## src/rtl/bias_mem_pkg.sv

```systemverilog
// Shared constants, FSM state type and sign-magnitude to two's-complement helper
// for the layer bias store.
package bias_mem_pkg;

   localparam int DEF_N_NEURONS = 10;
   localparam int DEF_WIDTH     = 8;

   typedef enum logic {
      IDLE   = 1'b0,
      STREAM = 1'b1
   } state_t;

   // Negative zero maps to 0 because the negated magnitude wraps to zero.
   function automatic logic [63:0] sm_to_tc(input logic [63:0] value, input int width);
      logic [63:0] mag_mask;
      logic [63:0] word_mask;
      logic [63:0] mag;
      logic        neg;
      mag_mask  = (64'd1 << (width - 1)) - 64'd1;
      word_mask = (mag_mask << 1) | 64'd1;
      mag       = value & mag_mask;
      neg       = ((value >> (width - 1)) & 64'd1) != 64'd0;
      if (neg) begin
         return ((~mag) + 64'd1) & word_mask;
      end
      return mag;
   endfunction

endpackage

```

## src/rtl/sm_to_tc_conv.sv

```systemverilog
// Combinational sign-magnitude to two's-complement converter.
// Only compiled when BIAS_STREAM_TC_EN is defined.
`ifdef BIAS_STREAM_TC_EN
module sm_to_tc_conv
   import bias_mem_pkg::*;
#(
   parameter int WIDTH = DEF_WIDTH
) (
   input  logic [WIDTH-1:0] sm,
   output logic [WIDTH-1:0] tc
);

   logic [63:0] tc_wide;

   assign tc_wide = sm_to_tc(64'(sm), WIDTH);
   assign tc      = tc_wide[WIDTH-1:0];

endmodule
`endif

```

## src/rtl/bias_stream_mem.sv

```systemverilog
// Writable sign-magnitude bias store for one FNN layer, streamed in index order
// over valid/ready. Define BIAS_STREAM_TC_EN to present biases in two's complement.
//
// state  | meaning
// IDLE   | no stream in progress, output register empty
// STREAM | output register holds entry out_idx, waiting for / taking handshakes
module bias_stream_mem
   import bias_mem_pkg::*;
#(
   parameter int N_NEURONS = DEF_N_NEURONS,
   parameter int WIDTH     = DEF_WIDTH,
   parameter int AW        = $clog2(N_NEURONS)
) (
   input  logic             clk,
   input  logic             rst_n,
   input  logic             wr_en,
   input  logic [AW-1:0]    wr_addr,
   input  logic [WIDTH-1:0] wr_data,
   output logic             wr_err,
   input  logic             start,
   output logic             busy,
   output logic             out_valid,
   input  logic             out_ready,
   output logic [WIDTH-1:0] out_data,
   output logic [AW-1:0]    out_idx,
   output logic             out_last
);

   localparam logic [AW-1:0] LAST_IDX  = AW'(N_NEURONS - 1);
   localparam logic [AW:0]   N_ENTRIES = (AW + 1)'(N_NEURONS);

   state_t           state_q, state_d;
   logic [WIDTH-1:0] mem_q [N_NEURONS];
   logic [WIDTH-1:0] data_q;
   logic [AW-1:0]    idx_q;
   logic             wr_err_q;

   logic             wr_ok;
   logic             load_en;
   logic             clear_out;
   logic [AW-1:0]    load_idx;
   logic [WIDTH-1:0] load_val;

   // Compare one bit wider so a power-of-two depth does not wrap the limit to 0.
   assign wr_ok = wr_en && ({1'b0, wr_addr} < N_ENTRIES);

   always_ff @(posedge clk or negedge rst_n) begin
      if (!rst_n) begin
         for (int i = 0; i < N_NEURONS; i++) begin
            mem_q[i] <= '0;
         end
         wr_err_q <= 1'b0;
      end else begin
         if (wr_ok) begin
            mem_q[wr_addr] <= wr_data;
         end
         wr_err_q <= wr_en && !wr_ok;
      end
   end

   always_comb begin
      state_d   = state_q;
      load_en   = 1'b0;
      clear_out = 1'b0;
      load_idx  = '0;
      case (state_q)
         IDLE: begin
            if (start) begin
               state_d = STREAM;
               load_en = 1'b1;
            end
         end
         STREAM: begin
            if (out_ready) begin
               if (idx_q == LAST_IDX) begin
                  if (start) begin
                     load_en = 1'b1;
                  end else begin
                     state_d   = IDLE;
                     clear_out = 1'b1;
                  end
               end else begin
                  load_en  = 1'b1;
                  load_idx = idx_q + 1'b1;
               end
            end
         end
         default: state_d = IDLE;
      endcase
   end

   // A write landing on the entry being loaded this edge wins over the stored copy.
   assign load_val = (wr_ok && (wr_addr == load_idx)) ? wr_data : mem_q[load_idx];

   always_ff @(posedge clk or negedge rst_n) begin
      if (!rst_n) begin
         state_q <= IDLE;
         idx_q   <= '0;
         data_q  <= '0;
      end else begin
         state_q <= state_d;
         if (load_en) begin
            idx_q  <= load_idx;
            data_q <= load_val;
         end else if (clear_out) begin
            idx_q  <= '0;
            data_q <= '0;
         end
      end
   end

   assign out_valid = (state_q == STREAM);
   assign busy      = (state_q == STREAM);
   assign out_idx   = idx_q;
   assign out_last  = out_valid && (idx_q == LAST_IDX);
   assign wr_err    = wr_err_q;

`ifdef BIAS_STREAM_TC_EN
   sm_to_tc_conv #(
      .WIDTH(WIDTH)
   ) u_conv (
      .sm(data_q),
      .tc(out_data)
   );
`else
   assign out_data = data_q;
`endif

endmodule

```

## config.mk

```make
export PLATFORM = asap7
export DESIGN_NAME = bias_stream_mem
export DESIGN_NICKNAME = d
export VERILOG_FILES = /design/src/rtl/bias_mem_pkg.sv /design/src/rtl/sm_to_tc_conv.sv /design/src/rtl/bias_stream_mem.sv
export SDC_FILE = /design/constraint.sdc
export NUM_CORES = 1
export LEC_CHECK = 0
export BUFFER_PORTS_ARGS = -buffer_cell BUFx4_ASAP7_75t_R
export CAP_MARGIN = 20
export CELL_PAD_IN_SITES_DETAIL_PLACEMENT = 1
export CELL_PAD_IN_SITES_GLOBAL_PLACEMENT = 2
export CORE_ASPECT_RATIO = 0.7
export CORE_MARGIN = 1.2
export CORE_UTILIZATION = 38
export CORNER = WC
export DETAILED_ROUTE_END_ITERATION = 7
export GPL_TIMING_DRIVEN = 0
export HOLD_SLACK_MARGIN = 15.0
export PLACE_DENSITY_LB_ADDON = 0.1
export SYNTH_ARGS = -nofsm -noshare
export SYNTH_HDL_FRONTEND = slang
export SYNTH_SLANG_ARGS = --single-unit
export TNS_END_PERCENT = 10
```

## constraint.sdc

```tcl
# times in ps, capacitances in fF
create_clock -name clk -period 455 [get_ports clk]
set_clock_uncertainty 15 [all_clocks]
set_input_delay 68.25 -clock clk [delete_from_list [all_inputs] [get_ports clk]]
set_output_delay 68.25 -clock clk [all_outputs]
set_load 10 [all_outputs]
```

==> results of run 1 <==
==> stage by stage <==
step                      setup slack [ps]  utilization, %  power [W]  area [um^2]
after floorplan                     -63.37               -  0.0005536        80.92
after global placement              -83.70           44.07  0.0006203        86.49
after detailed placement            -84.68           44.57  0.0006252        87.45
after CTS                           -46.26           46.76  0.0007565        91.75
after global routing                -59.15           46.90  0.0007825        92.03
final                               -50.19           46.90  0.0007562        92.03
==> cells in the final DEF (no fill, tap or decap), types with 3 or more instances in the layout <==
| master | synthesis | layout |
|---|---|---|
| AOI21x1 | 17 | 17 |
| OA211x2 | 18 | 18 |
| INVx4 | 2 | 3 |
| NOR2x1 | 43 | 43 |
| AO221x1 | 4 | 4 |
| AND4x1 | 12 | 12 |
| INVx1 | 34 | 34 |
| BUFx16f | 0 | 3 |
| OAI21x1 | 12 | 12 |
| TIEHIx1 | 1 | 94 |
| BUFx3 | 8 | 8 |
| DFFASRHQNx1 | 94 | 94 |
| OR3x1 | 20 | 19 |
| AO21x1 | 64 | 64 |
| OA21x2 | 56 | 56 |
| NAND2x1 | 61 | 61 |
| OA22x2 | 8 | 8 |
| BUFx6f | 3 | 15 |
| OR2x2 | 12 | 12 |
| AND2x2 | 21 | 21 |
| BUFx4 | 0 | 38 |
| BUFx2 | 33 | 48 |
==> power by group through the flow <==
stage	sequential, W	combinational, W	clock [W]
2_1_floorplan	0.000280	0.000273	0
4_1_cts	0.000277	0.000363	0.000116
5_1_grt	0.000281	0.000381	0.000120
6_report	0.000277	0.000366	0.000113
3_3_place_gp	0.000285	0.000335	0
3_5_place_dp	0.000285	0.000340	0
==> kinds of logic (layout without fill, tap and decap cells) <==
kind of cell	Yosys count	after routing
compound gates	182	182
xor+xnor	2	2
buf+inv	85	159
flops	94	94
other cells	1	94
simple gates	177	177
==> final cells by class <==
type	instances	area, um^2	area share [%]
sequential	94	35.63	38.72
multi-input combinational	361	35.41	38.48
timing repair buffer	58	6.299	6.844
buffer	46	4.316	4.689
tie	94	4.112	4.468
tap	86	2.508	2.725
inverter	39	1.852	2.012
clock buffer	11	1.166	1.267
clock inverter	5	0.7290	0.7921
==> worst paths after layout <==
path | endpoint | cells after the start | from
setup / recovery | out_data[5] | 9 | out_idx[0]
hold / removal | out_data[3] | 4 | wr_data[3]
setup reg to reg | out_data[5] | 9 | out_idx[0]
hold reg to reg | mem_q[51] | 2 | mem_q[51]
max in group asynchronous | mem_q[39] | 7 | rst_n
min in group asynchronous | out_data[1] | 5 | rst_n
==> cells in the mapped netlist, types with 2 or more instances <==
cell type     n
BUFx6f        3
AND2x2       21
BUFx3         8
NAND2x1      61
OR2x2        12
AND3x4        2
INVx2         2
AOI21x1      17
INVx1        34
OA211x2      18
OA21x2       56
BUFx2        33
DFFASRHQNx1  94
NOR2x1       43
AND3x1        2
OA22x2        8
OR3x1        20
INVx4         2
AO21x1       64
AND4x1       12
AO221x1       4
OAI21x1      12
==> sequential cells by signal (all words and copies together), names as in the netlist <==
name,cells
mem_q,80
out_idx,4
out_data,8
busy,1
wr_err,1
==> metal layers <==
metal  part of all wire (%)  vias to the layer above
M4                      7.6                       38
M3                       46                      282
M5                      1.7                        0
M6                        0                        0
M1                        -                     2042
M7                        0                        -
M2                       45                     3446
==> tightest hold or removal path: cells and delay by family <==
kind	cells	cell delay (ps)
AO/OA/AOI/OAI	2	48
buffers and inverters	2	48
==> what timing repair did <==
action,CTS,global route
hold buffers,7,0
gates cloned,1,0
endpoints found under the hold margin,29,0
endpoints found under the setup margin,11,10
gates resized for setup,20,2
setup buffers,14,3
pin swaps,8,0
==> metrics.txt, run 1 <==
commonest register cell after synthesis=DFFASRHQNx1; post-synthesis register bit count=94; Comb power frac=roughly 48%; CP peak stage delay=between 100 and 150 ps; Hold Path Class=in2reg; M3 wire length=944 um; Overflow after GRT=0; M3 Track Usage GR=~17%; period utilization=111.0%; xor and xnor area share after synthesis=less than 1%; power per cell area=roughly 8200 nW/um^2; die height=approximately 14 um; Post-synth ARST share=100.0%; clock group share of total power=about 15%; VDD IR max=3.327 mV; GPL Wtd Cong=approximately 0.54; Post-Syn Area=76.85 um^2; CP max-delay cell=DFFASRHQNx1; clk buf depth=2; Slew Limit Fails=0; GRT Overall Usage=under 10%; Data required, critical path=roughly 510 ps; post-route worst setup slack=-50.19 ps; critical path fanouts, max=10; fin nets=720; Final setup violation count=9; total die area=roughly 280 um^2; Layout area overhead=19.75%; total core area=between 150 and 200 um^2; RSZ-0062 raised after global routing=true; simple-gate share of the synthesized area=between 20% and 30%; top cells by area, synth=DFFASRHQNx1 46%, OA21x2 7.4%, AO21x1 7.3%; Clock transition at path regs=~46 ps; Slew @ Worst Pin=~150 ps; DR vias=between 5k and 6k; worst-skew pair later-pin latency=about 99 ps; Compound-Gate Fraction of Synth Area=between 20% and 30%; area share of the largest cell type after synthesis=46.37%; Setup crit start kind=register; Post-Syn Area per Cell=about 0.14 um^2; largest area contributor in the netlist=DFFASRHQNx1; Max-Cap Viols=0; CTS H-Tree Depth=3; first-pass GRT wire length=3068 um; largest family of logic cells by synthesized area=compound AO/OA/AOI/OAI gates; CP most frequent cell=BUFx6f; Sequential Power Share=~37%; WL M2=just over 900 um; Cell Int Power=around 0.00046 W; post-route ant nets=0; drt wl/cell=about 2.6 um; count of final hold-check violations=0; Max Clk Rate=1979 MHz; Worst Path Arrival=around 560 ps; initial core utilization=approximately two fifths; Netlist cell types=35; relative slew slack=54.56%; hold_ws=~21 ps; Static Leak=slightly above 900 nW; WS Path Type=reg2reg; placement row count=43; n_diodes=0; # port buffers=30; clock period minus worst slack=between 500 and 600 ps; Sw Pwr=slightly below 0.0003 W; routed vias/inst=roughly 7.3; Clock Tree Root=BUFx4; layout cell share with drive strength beyond 1=34.75%; Final HPWL DP=1458 um; Fillers=~1.3k; CP endpoint kind=register; sequential share of the synthesized area=~46%; sw frac=38.77%; Buf/Inv on CP=3; grt peak-use layer=M2; Die Width=19.40 um; Setup TNS=-413.3 ps; vias in the first global route=roughly 5.2k; M4 WL post-DR=157 um; DRT Wirelength=2053 um; Num CTS Buffers=9; # DRC=0; critical path, cell by cell=BUFx6f, BUFx6f, AO21x1, AOI221x1, BUFx2, OR2x2, AND2x2, AO221x1, OA22x2; yosys warns=1; CP delay by family, top=compound AO/OA/AOI/OAI gates; largest net degree at the start of global routing=29; status=complete, but fails checks; CTS tree=done; violated checks=negative setup slack; DRT iter0 DRCs=approximately 140; synthesized instance count=541; clk sinks=94; r2r setup slk=-50 ps; placed cell count=around 750; Ports=33; adder-cell share of the synthesized area=0%; post-route insts no fill=a little under 800; M4 usage=2.975%; M2 usage=22.40%; first-pass iteration count of the detailed router=4
No activity file was read; power rests on OpenSTA's default activity.
==> inputs of run 2 (changes only) <==
- CORE_UTILIZATION: 38 -> 23
- TNS_END_PERCENT: 10 -> 20
==> metrics.txt, run 2 (synthesized netlist as in run 1, its figures left out) <==
status=complete, but fails checks; violated checks=negative setup slack; layout cell share with drive strength beyond 1=between 30 and 40%; first-pass GRT wire length=between 3000 and 4000 um; cell depth of the worst setup path=10; post-route ant nets=0; Power, Total=between 0.0007 and 0.0008 W; initial core utilization=around a quarter; CTS H-Tree Depth=3; placed cell count=778; Sequential Power Share=35.1%; GPL Wtd Cong=between 0.5 and 0.6; Slew @ Worst Pin=around 220 ps; Buf/Inv on CP=4; drt wl/cell=2.990 um; worst-skew pair later-pin latency=82 ps; R2R Path Start=out_idx[1]; DRT Wirelength=about 2400 um; WS Path Type=reg2reg; n_diodes=0; M4 WL post-DR=111 um; total core area=329.0 um^2; Static Leak=about 900 nW; Final HPWL DP=~1700 um; clock period minus worst slack=500.2 ps; register area=35.63 um^2; Layout area overhead=20.87%; period utilization=109.9%; CP startpoint=out_idx[1]; Hold Path Class=in2async; WL M2=between 1000 and 1500 um; placement row count=56; Largest register FFs=80; Worst Path Arrival=538 ps; Slew Limit Fails=0; Clock Tree Root=BUFx8; critical path fanouts, max=8; relative slew slack=30.31%; Sw Pwr=roughly 0.00030 W; Largest Register=mem_q; R2R depth=10; Ports=33; Comb power frac=between 40% and 50%; sw frac=between 30 and 40%; GRT Overall Usage=slightly below 7%; Max-Cap Viols=0; die height=17.69 um; r2r setup slk=-45 ps; first-pass iteration count of the detailed router=2; Max Clk Rate=between 1500 and 2000 MHz; Cell Int Power=0.0004952 W; Multi-input gate area=around 35 um^2; CTS tree=done; DRT iter0 DRCs=between 80 and 90; Final setup violation count=9; power per cell area=between 8000 and 9000 nW/um^2; critical path, cell by cell=BUFx3, INVx4, AND4x1, AOI221x1, OR3x1, AND4x1, BUFx6f, BUFx12f, AOI21x1, OA22x2; worst slack, placed=-109.8 ps; most frequent cells in the layout=94 x DFFASRHQNx1, 94 x TIEHIx1, 64 x AO21x1; CP max-delay cell=DFFASRHQNx1; VDD IR max=around 2.6 mV; routed vias/inst=about 7; CP delay by family, top=simple AND/OR/NAND/NOR gates; Overflow after GRT=0; # port buffers=30; RSZ-0062 raised after global routing=true; clock group share of total power=between 10% and 20%; Num CTS Buffers=9; CP endpoint kind=register; Reg-to-Reg End=out_data[5]; DR vias=between 5k and 6k; Clock transition at path regs=around 26 ps; total die area=429.0 um^2; CP most frequent cell=AND4x1; vias in the first global route=around 5.3k; clk sinks=94; # DRC=0; Setup crit start kind=register; post-route insts no fill=between 800 and 900; Die Width=about 24 um; fin nets=roughly 700; count of final hold-check violations=0; clk buf depth=2; largest net degree at the start of global routing=37; post-route worst setup slack=-45.19 ps; Fillers=1724; Data required, critical path=between 400 and 500 ps; M3 wire length=roughly 1100 um; CP peak stage delay=102 ps
==> run 2: worst max-delay path by stage <==
stage	to	slack (ps)
floorplan	out_data[4]	-63
global placement	out_data[3]	-109
detailed placement	out_data[3]	-110
CTS	out_data[5]	-43
global route	out_data[4]	-61
finish	out_data[5]	-45
==> run 2: layout make-up <==
type	instances	share of cell area [%]
clock buffer	13	2.292
tap	112	3.516
buffer	45	4.677
sequential	94	38.36
timing repair buffer	57	6.420
tie	94	4.426
multi-input combinational	361	38.13
inverter	39	1.993
clock inverter	2	0.1884
==> run 2: power groups by stage <==
| stage | combinational (W) | clock [W] | sequential, W |
|---|---|---|---|
| after floorplan | 0.000273 | 0 | 0.000280 |
| after global placement | 0.000347 | 0 | 0.000286 |
| after detailed placement | 0.000349 | 0 | 0.000286 |
| final | 0.000374 | 0.000141 | 0.000279 |
| after global routing | 0.000392 | 0.000152 | 0.000282 |
| after CTS | 0.000375 | 0.000146 | 0.000279 |
==> run 2: through the flow <==
stage	setup TNS [ps]	hold slack (ps)	util (%)	area [um^2]
finish	-365.2	37.60	28.23	92.89
global route	-504.5	35.46	28.23	92.89
CTS	-357.1	36.31	28.19	92.77
detailed placement	-678.7	70.81	26.71	87.90
global placement	-686.6	86.45	26.52	87.25
floorplan	-460.4	25.00	-	80.92
==> run 2: repair_timing <==
action                     4_1_cts  5_1_grt
gates cloned                     1        0
pin swaps                        8        3
hold buffers                     4        0
hold endpoints to repair        28        0
setup endpoints to repair       10        9
setup buffers                   20        0
gates resized for setup         20        1
==> run 2: layer usage <==
| metal | share of wire, % | track usage, % | vias up |
|---|---|---|---|
| M1 | - | - | 2036 |
| M7 | 0 | 0 | - |
| M6 | 0 | 0 | 0 |
| M3 | 44 | 12.26 | 210 |
| M2 | 50 | 18.77 | 3470 |
| M5 | 1.7 | 1.266 | 0 |
| M4 | 4.5 | 1.849 | 35 |
==> run 2: worst register-to-register path, stage by stage (launching register included) <==
cell	delay (ps)
DFFASRHQNx1	102
BUFx3	44
INVx4	15
AND4x1	50
AOI221x1	42
OR3x1	56
AND4x1	29
BUFx6f	33
BUFx12f	33
AOI21x1	18
OA22x2	35
==> inputs of run 3 (changes only) <==
- MAX_ROUTING_LAYER: default -> M5
- clock period: 455 -> 420 ps (I/O delays scaled with it)
==> metrics.txt, run 3 (synthesized netlist as in run 1, its figures left out) <==
M3 Track Usage GR=12.42%; RSZ-0062 raised after global routing=true; GRT Overall Usage=9.045%; Hold Path Class=in2async; grt peak-use layer=M2; Overflow after GRT=0; largest net degree at the start of global routing=37; register area=about 36 um^2; DR vias=about 5.7k; Clock transition at path regs=around 26 ps; first-pass GRT wire length=3523 um; worst-skew pair later-pin latency=between 80 and 90 ps; most frequent cells in the layout=94 x DFFASRHQNx1, 94 x TIEHIx1, 64 x AO21x1; Static Leak=~920 nW; Slew Limit Fails=0; Slew @ Worst Pin=approximately 230 ps; r2r setup slk=-83 ps; Buf/Inv on CP=3; first-pass iteration count of the detailed router=4; relative slew slack=between 20% and 30%; Final HPWL DP=roughly 1700 um; worst slack, placed=-144.9 ps; CP max-delay cell=DFFASRHQNx1; clock period minus worst slack=around 500 ps; Multi-input gate area=between 30 and 40 um^2; Num CTS Buffers=9; layout cell share with drive strength beyond 1=between 30 and 40%; count of final hold-check violations=0; fin nets=719; Max Clk Rate=~2000 MHz; Largest Register=mem_q; initial core utilization=between 20% and 30%; fin area=92.93 um^2; CP delay by family, top=compound AO/OA/AOI/OAI gates; drt wl/cell=about 3.0 um; CTS tree=done; clk buf depth=2; DRT iter0 DRCs=76; Largest register FFs=80; VDD IR max=between 2 and 3 mV; DRT Wirelength=2454 um; M4 usage=between 1.5 and 2%; CP endpoint kind=register; Ports=33; CTS H-Tree Depth=3; area post-placement=~90 um^2; placement row count=56; M2 usage=about a fifth; post-route ant nets=0; critical path, cell by cell=BUFx6f, INVx4, OA211x2, OAI21x1, BUFx6f, OA211x2, OR3x1, AOI21x1, OA22x2; GPL Wtd Cong=0.5719; Worst Path Arrival=541 ps; critical path fanouts, max=10; post-route worst setup slack=-83.08 ps; die height=around 18 um; Die Width=around 24 um; violated checks=negative setup slack; Max-Cap Viols=0; Data required, critical path=around 460 ps; # port buffers=30; total die area=429.0 um^2; CP peak stage delay=94 ps; Layout area overhead=20.93%; Clock Tree Root=BUFx8; total core area=329.0 um^2; Setup crit start kind=register; Fillers=~1.7k; # DRC=0; WS Path Type=reg2reg; power per cell area=about 9000 nW/um^2; routed vias/inst=roughly 7.0; n_diodes=0; clk sinks=94; vias in the first global route=roughly 5.3k; status=complete, but fails checks; Final setup violation count=9; period utilization=119.8%
[run 3: cell types whose count changed in the layout (fill, tap and decap cells not counted), sizes merged]
cell	delta
BUF	+1
[run 3: metal layers]
layer	routed length (um)	up-vias
M1	-	2038
M2	1222	3437
M3	1093	204
M4	101	36
M5	37	0
M6	0	0
M7	0	-
[run 3: power breakdown]
group / switching (W) / total, W / internal [W]
sequential: 0.0000392 / 0.000302 / 0.000263
clock: 0.0000751 / 0.000153 / 0.0000781
combinational: 0.000209 / 0.000405 / 0.000195
total: 0.000324 / 0.000861 / 0.000536
[run 3: stage by stage]
| stage | utilization, % | total power [W] | setup TNS, ps | hold slack (ps) | cells |
|---|---|---|---|---|---|
| floorplan | - | 0.0005997 | -740.4 | 19.75 | 634 |
| global placement | 26.52 | 0.0006860 | -1271 | 86.45 | 776 |
| detailed placement | 26.71 | 0.0006879 | -1286 | 65.58 | 778 |
| CTS | 28.24 | 0.0008680 | -666.5 | 31.02 | 818 |
| global route | 28.24 | 0.0008949 | -819.2 | 30.23 | 818 |
| finish | 28.24 | 0.0008607 | -692.5 | 30.99 | 818 |
[run 3: cell type report]
cell class | instances | area share (%)
clock inverter | 2 | 0.1883
tie | 94 | 4.424
sequential | 94 | 38.34
inverter | 39 | 1.992
tap | 112 | 3.514
multi-input combinational | 361 | 38.11
timing repair buffer | 58 | 6.527
buffer | 45 | 4.612
clock buffer | 13 | 2.291
[run 3: worst paths after layout]
| kind | depth (start not counted) | end | start |
|---|---|---|---|
| setup reg to reg | 9 | out_data[3] | out_idx[0] |
| hold reg to reg | 1 | out_idx[3] | out_idx[3] |
| min in group clk | 2 | mem_q[78] | wr_data[6] |
| hold / removal | 4 | busy | rst_n |
| setup / recovery | 9 | out_data[3] | out_idx[0] |
| max in group asynchronous | 4 | out_data[5] | rst_n |
[run 3: what timing repair did]
| item | 4_1_cts | 5_1_grt |
|---|---|---|
| resized for setup | 22 | 1 |
| hold buffers | 4 | 0 |
| setup endpoints to repair | 11 | 10 |
| pin swaps | 12 | 1 |
| endpoints found under the hold margin | 28 | 0 |
| setup buffers | 21 | 0 |
| cloned | 1 | 0 |
[run 3: worst min-delay path, delay by kind of cell]
| family | cells | cell delay (ps) |
|---|---|---|
| buffers and inverters | 4 | 104 |
